### config.mk
export PLATFORM = ihp-sg13g2
export DESIGN_NAME = order_ingress_queue_flat
export DESIGN_NICKNAME = d
export VERILOG_FILES = /design/src/rtl/order_ingress_queue_if.sv /design/src/rtl/order_ingress_queue.sv /design/src/flat_wrapper.sv
export SDC_FILE = /design/constraint.sdc
export NUM_CORES = 1
export LEC_CHECK = 0
export CAP_MARGIN = 5
export CORE_MARGIN = 22
export CORE_UTILIZATION = 45
export CTS_BUF_LIST = sg13g2_buf_4 sg13g2_buf_8
export CTS_CLUSTER_DIAMETER = 150
export DETAILED_ROUTE_END_ITERATION = 6
export DONT_BUFFER_PORTS = 1
export GPL_TIMING_DRIVEN = 0
export PLACE_DENSITY = 0.65
export SYNTH_ARGS = -nofsm -noshare
export SYNTH_HDL_FRONTEND = slang
export SYNTH_SLANG_ARGS = --single-unit
### constraint.sdc
create_clock -name clk -period 4.4 [get_ports clk]
set_clock_uncertainty 0.05 [all_clocks]
set_input_delay 0.66 -clock clk [delete_from_list [all_inputs] [get_ports clk]]
set_output_delay 0.66 -clock clk [all_outputs]
set_load 0.02 [all_outputs]
### src/rtl/order_ingress_queue_if.sv
// Handshake bundle between the upstream parser, order_ingress_queue and the matching engine.
// slave = the queue's view; master = the surrounding environment (parser + engine).
interface order_ingress_queue_if #(
  parameter int DATA_W = 32
);
  logic              s_valid;
  logic              s_ready;
  logic [DATA_W-1:0] s_data;
  logic              ord_valid;
  logic [DATA_W-1:0] ord_data;
  logic              engine_busy;

  modport slave (
    input  s_valid, s_data, engine_busy,
    output s_ready, ord_valid, ord_data
  );

  modport master (
    output s_valid, s_data, engine_busy,
    input  s_ready, ord_valid, ord_data
  );
endinterface

### src/rtl/order_ingress_queue.sv
// Screens, buffers and issues order words one at a time to order_book_top.
// Optional price-band screening is enabled by defining INGRESS_PRICE_BAND_EN.
module order_ingress_queue #(
  parameter int          DEPTH       = 16,
  parameter int          ACK_TIMEOUT = 8,
  parameter logic [15:0] PRICE_LO    = 16'd1,
  parameter logic [15:0] PRICE_HI    = 16'hFFFE
) (
  input  logic                   clk,
  input  logic                   rst_n,
  order_ingress_queue_if.slave   bus,
  output logic [$clog2(DEPTH):0] fifo_count,
  output logic [15:0]            drop_count,
  output logic                   reject_pulse,
  output logic                   timeout_pulse
);

  localparam int DATA_W = 32;
  localparam int AW     = $clog2(DEPTH);
  localparam int TMR_W  = $clog2(ACK_TIMEOUT + 1);
  localparam logic [TMR_W-1:0] TMR_LAST = TMR_W'(ACK_TIMEOUT - 1);
  localparam logic [TMR_W-1:0] TMR_ONE  = TMR_W'(1);
  localparam logic [AW:0]      PTR_ONE  = (AW+1)'(1);

  typedef enum logic [1:0] {IDLE, ISSUE, WAIT_ACK, WAIT_DONE} state_t;

  function automatic logic [15:0] sat_inc(input logic [15:0] v);
    return (v == 16'hFFFF) ? v : v + 16'd1;
  endfunction

  logic [DATA_W-1:0] mem [DEPTH];
  logic [AW:0]       wr_ptr, rd_ptr;
  logic              full, empty;
  logic              hs, qty_ok, price_ok, push, reject, pop, to_hit;
  state_t            state, next_state;
  logic [TMR_W-1:0]  timer;
  logic              ord_vld_p1;
  logic [DATA_W-1:0] ord_data_p1;

  assign full        = (wr_ptr[AW-1:0] == rd_ptr[AW-1:0]) && (wr_ptr[AW] != rd_ptr[AW]);
  assign empty       = (wr_ptr == rd_ptr);
  assign bus.s_ready = !full;

  // Ingress screening: malformed words are consumed but never stored
  assign hs     = bus.s_valid && !full;
  assign qty_ok = (bus.s_data[13:0] != 14'd0);

`ifdef INGRESS_PRICE_BAND_EN
  logic [15:0] price;
  assign price    = bus.s_data[31:16];
  assign price_ok = (price >= PRICE_LO) && (price <= PRICE_HI);
`else
  // Band limits fold to a constant; no comparator is built.
  localparam logic BAND_OFF = (PRICE_LO <= PRICE_HI) || 1'b1;
  assign price_ok = BAND_OFF;
`endif

  assign push   = hs && qty_ok && price_ok;
  assign reject = hs && !(qty_ok && price_ok);

  always_ff @(posedge clk) begin
    if (push) mem[wr_ptr[AW-1:0]] <= bus.s_data;
  end

  always_ff @(posedge clk or negedge rst_n) begin
    if (!rst_n) begin
      wr_ptr       <= '0;
      rd_ptr       <= '0;
      fifo_count   <= '0;
      drop_count   <= '0;
      reject_pulse <= 1'b0;
    end else begin
      if (push) wr_ptr <= wr_ptr + PTR_ONE;
      if (pop)  rd_ptr <= rd_ptr + PTR_ONE;
      case ({push, pop})
        2'b10:   fifo_count <= fifo_count + PTR_ONE;
        2'b01:   fifo_count <= fifo_count - PTR_ONE;
        default: fifo_count <= fifo_count;
      endcase
      if (reject) drop_count <= sat_inc(drop_count);
      reject_pulse <= reject;
    end
  end

  // Issue FSM: one order in flight, tracked through the engine's busy/idle cycle
  always_ff @(posedge clk or negedge rst_n) begin
    if (!rst_n) begin
      state <= IDLE;
      timer <= '0;
    end else begin
      state <= next_state;
      timer <= (state == WAIT_ACK) ? timer + TMR_ONE : '0;
    end
  end

  always_comb begin
    next_state = state;
    pop        = 1'b0;
    to_hit     = 1'b0;
    case (state)
      IDLE: begin
        if (!empty && !bus.engine_busy) begin
          next_state = ISSUE;
          pop        = 1'b1;
        end
      end
      ISSUE:     next_state = WAIT_ACK;
      WAIT_ACK: begin
        if (bus.engine_busy) begin
          next_state = WAIT_DONE;
        end else if (timer == TMR_LAST) begin
          next_state = IDLE;
          to_hit     = 1'b1;
        end
      end
      WAIT_DONE: if (!bus.engine_busy) next_state = IDLE;
      default:   next_state = IDLE;
    endcase
  end

  // Output stage: the pop edge loads the issue register, so ord_valid spans the ISSUE cycle
  always_ff @(posedge clk or negedge rst_n) begin
    if (!rst_n) begin
      ord_vld_p1    <= 1'b0;
      ord_data_p1   <= '0;
      timeout_pulse <= 1'b0;
    end else begin
      ord_vld_p1    <= pop;
      timeout_pulse <= to_hit;
      if (pop) ord_data_p1 <= mem[rd_ptr[AW-1:0]];
    end
  end

  assign bus.ord_valid = ord_vld_p1;
  assign bus.ord_data  = ord_data_p1;

endmodule

### src/flat_wrapper.sv
// flat-port wrapper written by rule: the top's interface ports become plain ports
module order_ingress_queue_flat 
#(
  parameter int          DEPTH       = 16,
  parameter int          ACK_TIMEOUT = 8,
  parameter logic [15:0] PRICE_LO    = 16'd1,
  parameter logic [15:0] PRICE_HI    = 16'hFFFE
)
  (clk, rst_n, fifo_count, drop_count, reject_pulse, timeout_pulse, bus_s_valid, bus_s_data, bus_engine_busy, bus_s_ready, bus_ord_valid, bus_ord_data);
  order_ingress_queue_if bus_i ();
  input  logic clk;
  input  logic rst_n;
  output logic [$clog2(DEPTH):0] fifo_count;
  output logic [15:0] drop_count;
  output logic reject_pulse;
  output logic timeout_pulse;
  input wire logic [$bits(bus_i.s_valid)-1:0] bus_s_valid;
  input wire logic [$bits(bus_i.s_data)-1:0] bus_s_data;
  input wire logic [$bits(bus_i.engine_busy)-1:0] bus_engine_busy;
  output wire logic [$bits(bus_i.s_ready)-1:0] bus_s_ready;
  output wire logic [$bits(bus_i.ord_valid)-1:0] bus_ord_valid;
  output wire logic [$bits(bus_i.ord_data)-1:0] bus_ord_data;
  assign bus_i.s_valid = bus_s_valid;
  assign bus_i.s_data = bus_s_data;
  assign bus_i.engine_busy = bus_engine_busy;
  assign bus_s_ready = bus_i.s_ready;
  assign bus_ord_valid = bus_i.ord_valid;
  assign bus_ord_data = bus_i.ord_data;
  order_ingress_queue #(.DEPTH(DEPTH), .ACK_TIMEOUT(ACK_TIMEOUT), .PRICE_LO(PRICE_LO), .PRICE_HI(PRICE_HI)) u_core (.clk(clk), .rst_n(rst_n), .bus(bus_i), .fifo_count(fifo_count), .drop_count(drop_count), .reject_pulse(reject_pulse), .timeout_pulse(timeout_pulse));
endmodule
==> results of run 1 <==
## cell families (layout without fill, tap and decap cells)
family,after synthesis,count (layout),synth area share
AND/OR/NAND/NOR,242,242,0.0421
XOR/XNOR,36,36,0.0106
other,1,513,0.000147
flip-flops,584,584,0.580
buffers and inverters,221,454,0.0535
AO/OA/AOI/OAI,82,82,0.0158
multiplexers,700,700,0.298
## cells in the mapped netlist (all sizes together)
| master | instances | share of area |
|---|---|---|
| or3 | 1 | 0.00026 |
| nand2b | 6 | 0.0011 |
| a21o | 5 | 0.0013 |
| o21ai | 32 | 0.0059 |
| dfrbpq | 584 | 0.58 |
| xor2 | 10 | 0.0029 |
| nand4 | 6 | 0.0013 |
| a22oi | 7 | 0.0015 |
| and3 | 6 | 0.0015 |
| nand2 | 53 | 0.0078 |
| nand3 | 11 | 0.0020 |
| nor4 | 33 | 0.0073 |
| nor3 | 7 | 0.0016 |
| mux2 | 601 | 0.22 |
| inv | 8 | 0.00088 |
| tiehi | 1 | 0.00015 |
| a21oi | 37 | 0.0068 |
| a221oi | 1 | 0.00029 |
| and2 | 9 | 0.0017 |
| buf | 213 | 0.053 |
| or4 | 1 | 0.00029 |
| nor2b | 6 | 0.0011 |
| nor2 | 97 | 0.014 |
| and4 | 6 | 0.0018 |
| mux4 | 99 | 0.077 |
| xnor2 | 26 | 0.0077 |
## routing by layer
layer,share of wire,wire length (µm)
Metal2,0.51,56100
Metal3,0.47,52000
Metal4,0.018,1980
Metal5,0,0
## final cells by class
cell class                      instances  area [µm²]
Antenna cell                            1        5.44
Buffer                                213        2590
Clock buffer                           97        2290
Fill cell                            5630       52500
Inverter                                8        43.5
Multi-Input combinational cell       1060       18100
Sequential cell                       584       28600
Tie cell                              512        3720
Timing Repair Buffer                  136         987
## stage by stage
| stage | instances | area, µm² | util | total power [µW] |
|---|---|---|---|---|
| after CTS | 2610 | 56300 | 0.518 | 20400 |
| after floorplan | 2377 | 53000 | - | 15600 |
| after detailed placement | 2513 | 54000 | 0.497 | 17400 |
| after global placement | 2377 | 53000 | 0.487 | 17000 |
| after global routing | 2610 | 56300 | 0.518 | 21200 |
| final | 2611 | 56300 | 0.518 | 20400 |
## where the power goes
part	switching, µW	total, µW	internal [µW]
Sequential	944	11500	10600
Clock	1360	2990	1620
Combinational	2520	5880	3360
Total	4830	20400	15500
## state kept, by name, summed over array words and instances (netlist names), 2 cells and up
| register | flops |
|---|---|
| u_core.state | 2 |
| u_core.drop_count | 16 |
| u_core.mem | 512 |
| u_core.rd_ptr | 5 |
| u_core.wr_ptr | 5 |
| u_core.timer | 4 |
| u_core.fifo_count | 5 |
| u_core.bus.ord_data | 32 |
## path summary, 6_finish.rpt
path                                   from                      end  slack [ps]  depth (start not counted)
hold reg to reg             u_core.timer[0]          u_core.timer[0]         230                          1
setup / recovery           u_core.wr_ptr[2]  u_core.bus.ord_data[16]        1430                         13
setup reg to reg           u_core.wr_ptr[2]  u_core.bus.ord_data[16]        1430                         13
hold / removal              u_core.timer[0]          u_core.timer[0]         230                          1
max in group asynchronous             rst_n  u_core.bus.ord_data[19]        3900                          0
min in group asynchronous             rst_n   u_core.bus.ord_data[9]         340                          0
==> out/metrics.csv, run 1 <==
metric;value;unit
cts_num_sinks;584;
cts_resized;0;
critical_path_class;flip-flop to flip-flop;
ys_ff_latch;584;
drv_cap;0;
min_period_over_period;0.675;
areaGrowthSynthToFinish;14.2;%
antenna_left;0;
routedWlPerCell;42.2;µm
crit_chain;buf_8 > buf_1 > xnor2_1 > nand4_1 > o21ai_1 > buf_1 > buf_4 > buf_1 > buf_2 > buf_1 > buf_2 > buf_1 > o21ai_1;
min_period;2970;ps
grt_pass1_wl;156000;µm
critPathMaxStageDelay;440;ps
cp_common_cell;buf_1;
worstSetupStartpointType;flip-flop;
drt-total-wl;110000;µm
clk_pin_slew;40;ps
hpwl;83700;µm
grt.busiest_layer;Metal2;
dp_slack;1340;ps
fanout_violations;1;
die_y;375;µm
status;complete, but fails checks;
grt_pass1_vias;17500;
vias;16300;
drt_iter0_drc;652;
core-area;109000;µm²
setup_tns;0;ps
hold_path.class;flip-flop to flip-flop;
cp_slowest_cell;buf_1;
overflow;0;
critPathCaptureType;flip-flop;
use_metal2;0.237;
port_buffers;0;
viasPerCell;6.23;
insertion_delay;380;ps
rsz0062_at_grt;no;
io_pins;93;
grt_util_metal4;0.00209;
htree_levels;4;
final_common_cell;mux2_1;
drive_above_1_share;0.0808;
yosys_warnings;1;
grt_max_degree;73;
fmax;337;MHz
clockRootBuffer;buf_8;
worst_pin_slew;656;ps
grtUsagemetal3;0.172;
track_usage;0.101;
crit_family;buffers and inverters;
pwr_density_cell;362;nW/µm²
holdWs;229;ps
drc_errors;0;
failed_checks;fanout limit;
critPathMaxFanout;8;
slew_viol_final;0;
gp_congestion;0.499;
required;4590;ps
slew_headroom;0.738;
synth_cell_types;34;
die_area;141000;µm²
cts_hold_buf;0;
synth_area;49300;µm²
postCtsSetupBuffers;0;
antenna_found_initial;2;
first_pass_iters;5;
synth_area_per_cell;26.4;µm²
setup_ws;1430;ps
arrival;3150;ps
mostFrequentLayoutCells;mux2_1, dfrbpq_1, tiehi;
setup_viol;0;
crit_buf_inv;9;
cts_buffers;90;
cts_tree;built;
tap_cells;0;
nNetsFinal;2641;
cts_buffer_depth;3;
vdd_drop_max;7.16;mV
synthCells;1866;
power.leakage;3.67;µW
chipWidth;375;µm
start_util;0.453;
ys_seq_area_frac;0.580;
core.rowCount;87;
hold_viol;0;
Note: power is estimated with default switching activity, not from simulation.
==> inputs of run 2 (changes only) <==
--- a/config.mk
+++ b/config.mk
@@ -5,6 +5,7 @@
 export SDC_FILE = /design/constraint.sdc
 export NUM_CORES = 1
 export LEC_CHECK = 0
+export ABC_AREA = 1
 export CAP_MARGIN = 5
 export CORE_MARGIN = 22
 export CORE_UTILIZATION = 45
==> constraint.sdc (replaced) <==
create_clock -name clk -period 3 [get_ports clk]
set_clock_uncertainty 0.05 [all_clocks]
set_input_delay 0.45 -clock clk [delete_from_list [all_inputs] [get_ports clk]]
set_output_delay 0.45 -clock clk [all_outputs]
set_load 0.02 [all_outputs]
==> run 2 against run 1 <==
Effect of this change: the run still ends with fanout limit unresolved; first-iteration DRC count grew to 3.9 times the previous value; routed wire length increased by 45%; sequential share of layout area fell by 0.18 points; critical path depth is 1 higher; final area increased by 0.36%; non-clock buffer count is 149 higher; highest routed layer is now Metal5.
==> out/metrics.csv, run 2 <==
metric;value;unit
antenna_left;0;
track_usage;0.147;
synth_most_common_cell;nand2_1;
start_util;0.456;
tap_cells;0;
power.switching;9760;µW
yosys-top-cells-area;dfrbpq_1, o21ai_1, nand2_1;
power.internal;20500;µW
reg2reg_slack;110;ps
routedWlPerCell;42.4;µm
cts_hold_buf;0;
core.rowCount;86;
fmax;346;MHz
yosysTopAreaCell;dfrbpq_1;
synth_cell_types;30;
rsz0062_at_grt;no;
dp_slack;254;ps
hpwl;123000;µm
setup_ws;107;ps
critical_path_class;flip-flop to flip-flop;
netlist.area_leader.share;0.587;
first_pass_iters;5;
diodes;0;
cts_buffer_depth;3;
yosys_warnings;1;
seqPwrFrac;0.544;
r2r_cells;14;
metal4WireLength;16400;µm
antenna_found_initial;2;
port_buffers;0;
min_period;2890;ps
viasPerCell;6.63;
overflow;0;
pwr_density_cell;536;nW/µm²
postCtsSetupBuffers;0;
drv_cap;0;
drc_errors;0;
combinationalPowerShare;0.309;
rr_endpoint;u_core.bus.ord_data[21];
status;complete, but fails checks;
slew_headroom;0.770;
die_area;139000;µm²
grt_pass1_wl;215000;µm
synthFlopType;dfrbpq_1;
hold_viol;0;
required;3220;ps
io_pins;93;
ys_ff_latch;584;
core-area;107000;µm²
metal3_length;74000;µm
critPathCaptureType;flip-flop;
failed_checks;fanout limit;
chipWidth;373;µm
ys_seq_area_frac;0.587;
clockPowerShare;0.147;
vias;25000;
clk_pin_slew;30;ps
drt-total-wl;159000;µm
areaGrowthSynthToFinish;15.9;%
timing.rr.start;u_core.rd_ptr[0];
drt_iter0_drc;2547;
die_y;373;µm
cts_num_sinks;584;
synthCells;2912;
startpoint;u_core.rd_ptr[0];
synth_common_cells;nand2_1, o21ai_1, dfrbpq_1;
grt_max_degree;73;
arrival;3110;ps
synth_area;48700;µm²
setup_viol;0;
power_switching_share;0.322;
cts_resized;0;
drive_above_1_share;0.0683;
min_period_over_period;0.964;
clockRootBuffer;buf_8;
grt_pass1_vias;23400;
final_common_cell;nand2_1;
synth_area_per_cell;16.7;µm²
fanout_violations;1;
cts_buffers;90;
power.leakage;3.41;µW
mostFrequentLayoutCells;nand2_1, o21ai_1, dfrbpq_1;
slew_viol_final;0;
gp_congestion;0.507;
wirelength_metal2;67500;µm
insertion_delay;390;ps
crit_end;u_core.bus.ord_data[21];
nNetsFinal;3793;
htree_levels;4;
worstSetupStartpointType;flip-flop;
hold_path.class;input port to async pin;
vdd_drop_max;23.8;mV
largest_reg_flops;512;
setup_tns;0;ps
critPathMaxFanout;8;
cts_tree;built;
worst_pin_slew;577;ps
[run 2: cell types whose count changed in the layout (fill, tap and decap cells not counted), moves of 32 or more]
cell	change
mux2_1	-601
nand2_1	+575
o21ai_1	+553
nand3_1	+236
nand2b_1	+190
buf_1	+130
mux4_1	-99
a21oi_1	+95
buf_2	+79
inv_1	+53
buf_4	-38
nor2_1	-34
nor4_1	-32
[run 2: power by group through the flow]
stage | Clock, µW | Sequential, µW | Combinational, µW
final | 4450 | 16500 | 9350
after global routing | 4690 | 16700 | 9980
after CTS | 4410 | 16500 | 9020
after detailed placement | 0 | 16600 | 8990
after global placement | 0 | 16500 | 8140
after floorplan | 0 | 16200 | 5100
[run 2: stage by stage]
stage	total power (µW)	instances	hold WS, ps	instance area, µm²	util
2_1_floorplan	21300	3423	196	52500	-
3_3_place_gp	24600	3423	209	52500	0.491
3_5_place_dp	25600	3664	209	54200	0.507
4_1_cts	29900	3761	114	56500	0.529
5_1_grt	31400	3762	62.1	56500	0.529
6_report	30300	3762	118	56500	0.529
[run 2: layout make-up]
class / instances / area [µm²]
Buffer: 256 / 2260
Clock buffer: 97 / 2290
Fill cell: 6073 / 50400
Inverter: 71 / 405
Multi-Input combinational cell: 2000 / 17500
Sequential cell: 584 / 28600
Tie cell: 512 / 3720
Timing Repair Buffer: 242 / 1760
[run 2: critical path: stages (launching register included)]
cell and delay (ps):
dfrbpq_1 190, buf_8 100, nand2_1 260, inv_1 70, buf_2 100, buf_1 140
buf_2 140, buf_1 270, buf_1 290, buf_1 450, nand2_1 130, nand3_1 80
nand3_1 130, a21oi_1 220, a21o_1 120
[run 2: layer usage]
metal / up-vias / GRT usage / share of wire
Metal4: 95 / 0.0223 / 0.10
Metal1: 11400 / - / -
Metal2: 11900 / 0.325 / 0.42
Metal5: - / 0.00368 / 0.0094
Metal3: 1535 / 0.246 / 0.46
[run 2: worst min-delay path by stage]
| stage | from | endpoint | cells past startpoint |
|---|---|---|---|
| finish | rst_n | u_core.bus.ord_data[6] | 0 |
| CTS | rst_n | u_core.bus.ord_data[3] | 0 |
| global route | rst_n | u_core.bus.ord_data[3] | 0 |
| global placement | u_core.timer[0] | u_core.timer[0] | 1 |
| detailed placement | u_core.timer[0] | u_core.timer[0] | 1 |
| floorplan | u_core.timer[0] | u_core.timer[0] | 1 |
[run 2: cells by family (layout without fill, tap and decap cells)]
logic type	after synthesis	count (layout)	share of synthesized area
and+or+nand+nor	1167	1167	0.193
xor gates and xnor gates	25	25	0.00744
other	1	512	0.000149
AOI/OAI and AO/OA	808	808	0.158
buffers and inverters	327	666	0.0547
DFF	584	584	0.587
==> inputs of run 3 (changes only) <==
--- a/config.mk
+++ b/config.mk
@@ -7,6 +7,7 @@
 export LEC_CHECK = 0
 export ABC_AREA = 1
 export CAP_MARGIN = 5
+export CORE_ASPECT_RATIO = 0.6
 export CORE_MARGIN = 22
 export CORE_UTILIZATION = 45
 export CTS_BUF_LIST = sg13g2_buf_4 sg13g2_buf_8
@@ -14,6 +15,7 @@
 export DETAILED_ROUTE_END_ITERATION = 6
 export DONT_BUFFER_PORTS = 1
 export GPL_TIMING_DRIVEN = 0
+export HOLD_SLACK_MARGIN = 0.06
 export PLACE_DENSITY = 0.65
 export SYNTH_ARGS = -nofsm -noshare
 export SYNTH_HDL_FRONTEND = slang
==> run 3 against run 2 <==
Effect of this change: hold slack improved by 29 ps; critical endpoint is now u_core.bus.ord_data[19]; the flow still finishes with violations (fanout limit); fmax increased by 1.5%; clock-buffer cell count unchanged; final area unchanged; critical path type unchanged; clock power about the same; power increased by 0.70%.
==> out/metrics.csv, run 3 (synthesis gave the netlist of run 2 again) <==
metric;value;unit
gp_congestion;0.503;
hold_viol;0;
drv_cap;0;
slew_viol_final;0;
viasPerCell;6.48;
chipWidth;469;µm
setup_tns;0;ps
clk_pin_slew;30;ps
cts_buffers;90;
die_y;299;µm
multi_input_area;17500;µm²
grt_util_metal4;0.00906;
metal3_length;85700;µm
core.rowCount;67;
required;3200;ps
drt-total-wl;163000;µm
power.leakage;3.46;µW
final_area;56500;µm²
wirelength_metal2;61300;µm
critPathMaxStageDelay;470;ps
first_pass_iters;5;
timing.rr.start;u_core.rd_ptr[0];
setup_viol;0;
r2r_cells;14;
slew_headroom;0.752;
cts_num_sinks;584;
grt_pass1_wl;219000;µm
hpwl;126000;µm
rr_endpoint;u_core.bus.ord_data[19];
htree_levels;4;
critical_path_class;flip-flop to flip-flop;
crit_chain;buf_8 > nand2_1 > inv_1 > buf_2 > buf_1 > buf_2 > buf_1 > buf_1 > buf_1 > nand2_1 > nand3_1 > nand3_1 > a21oi_1 > a21o_1;
failed_checks;fanout limit;
cts_resized;0;
pwr_density_cell;540;nW/µm²
use_metal2;0.278;
grt_pass1_vias;23800;
cts_buffer_depth;3;
reg2reg_slack;150;ps
cts_tree;built;
antenna_found_initial;0;
clockRootBuffer;buf_8;
postCtsSetupBuffers;0;
rsz0062_at_grt;no;
fmax;351;MHz
vdd_drop_max;12.1;mV
routedWlPerCell;43.2;µm
min_period_over_period;0.950;
io_pins;93;
core-area;108000;µm²
final-seq-area;28600;µm²
areaGrowthSynthToFinish;15.9;%
antenna_left;0;
insertion_delay;370;ps
nNetsFinal;3793;
overflow;0;
min_period;2850;ps
mostFrequentLayoutCells;nand2_1, o21ai_1, dfrbpq_1;
largest_reg_flops;512;
vias;24400;
post_dp_cell_area;54200;µm²
diodes;0;
fanout_violations;1;
grt.busiest_layer;Metal3;
cp_common_cell;buf_1;
track_usage;0.146;
cts_hold_buf;0;
hold_path.class;input port to async pin;
status;complete, but fails checks;
worst_pin_slew;622;ps
final_common_cell;nand2_1;
drc_errors;0;
port_buffers;0;
fillers;6104;
worstSetupStartpointType;flip-flop;
arrival;3050;ps
drt_iter0_drc;1967;
start_util;0.453;
tap_cells;0;
grt_max_degree;73;
die_area;140000;µm²
cp_slowest_cell;buf_1;
grtUsagemetal3;0.284;
drive_above_1_share;0.0683;
critPathCaptureType;flip-flop;
critPathMaxFanout;8;
metal4WireLength;11400;µm
-- run 3: critical path: cells and delay by family (launching register included) --
| family | cells | cell delay [ps] |
|---|---|---|
| compound gates | 2 | 280 |
| buf+inv | 8 | 1610 |
| flops | 1 | 190 |
| simple gates | 4 | 600 |
-- run 3: layer usage --
layer	share of wire	up-vias
Metal2	0.38	11500
Metal1	-	11400
Metal4	0.070	147
Metal3	0.53	1301
Metal5	0.026	-
-- run 3: report_power, final --
group	internal [µW]	switching (µW)
clock	2380	2100
combinational	2930	6580
sequential	15200	1290
total	20500	9980
-- run 3: per-stage QoR --
step | total power (µW) | util | hold slack (ps) | worst slack, ps | cells
6_report | 30500 | 0.525 | 147 | 149 | 3762
5_1_grt | 31400 | 0.525 | 131 | 77.3 | 3762
4_1_cts | 30000 | 0.525 | 133 | 243 | 3761
3_5_place_dp | 25600 | 0.504 | 208 | 263 | 3664
3_3_place_gp | 24700 | 0.488 | 209 | 727 | 3423
2_1_floorplan | 21300 | - | 196 | 1370 | 3423
-- run 3: area by class of cell --
type	instances	area share
Sequential cell	584	0.506
Clock buffer	97	0.0405
Buffer	256	0.0400
Inverter	71	0.00716
Timing Repair Buffer	242	0.0311
Tie cell	512	0.0658
Multi-Input combinational cell	2000	0.309
-- run 3: how the worst max path moves through the flow --
stage	from	to	slack [ps]	cells after the start
finish	u_core.rd_ptr[0]	u_core.bus.ord_data[19]	150	14
global route	u_core.rd_ptr[0]	u_core.bus.ord_data[3]	80	14
CTS	u_core.rd_ptr[0]	u_core.bus.ord_data[3]	240	14
detailed placement	bus_s_data[11]	u_core.mem[1][12]	260	14
global placement	u_core.rd_ptr[0]	u_core.bus.ord_data[3]	730	11
floorplan	bus_s_data[1]	u_core.fifo_count[4]	1370	16
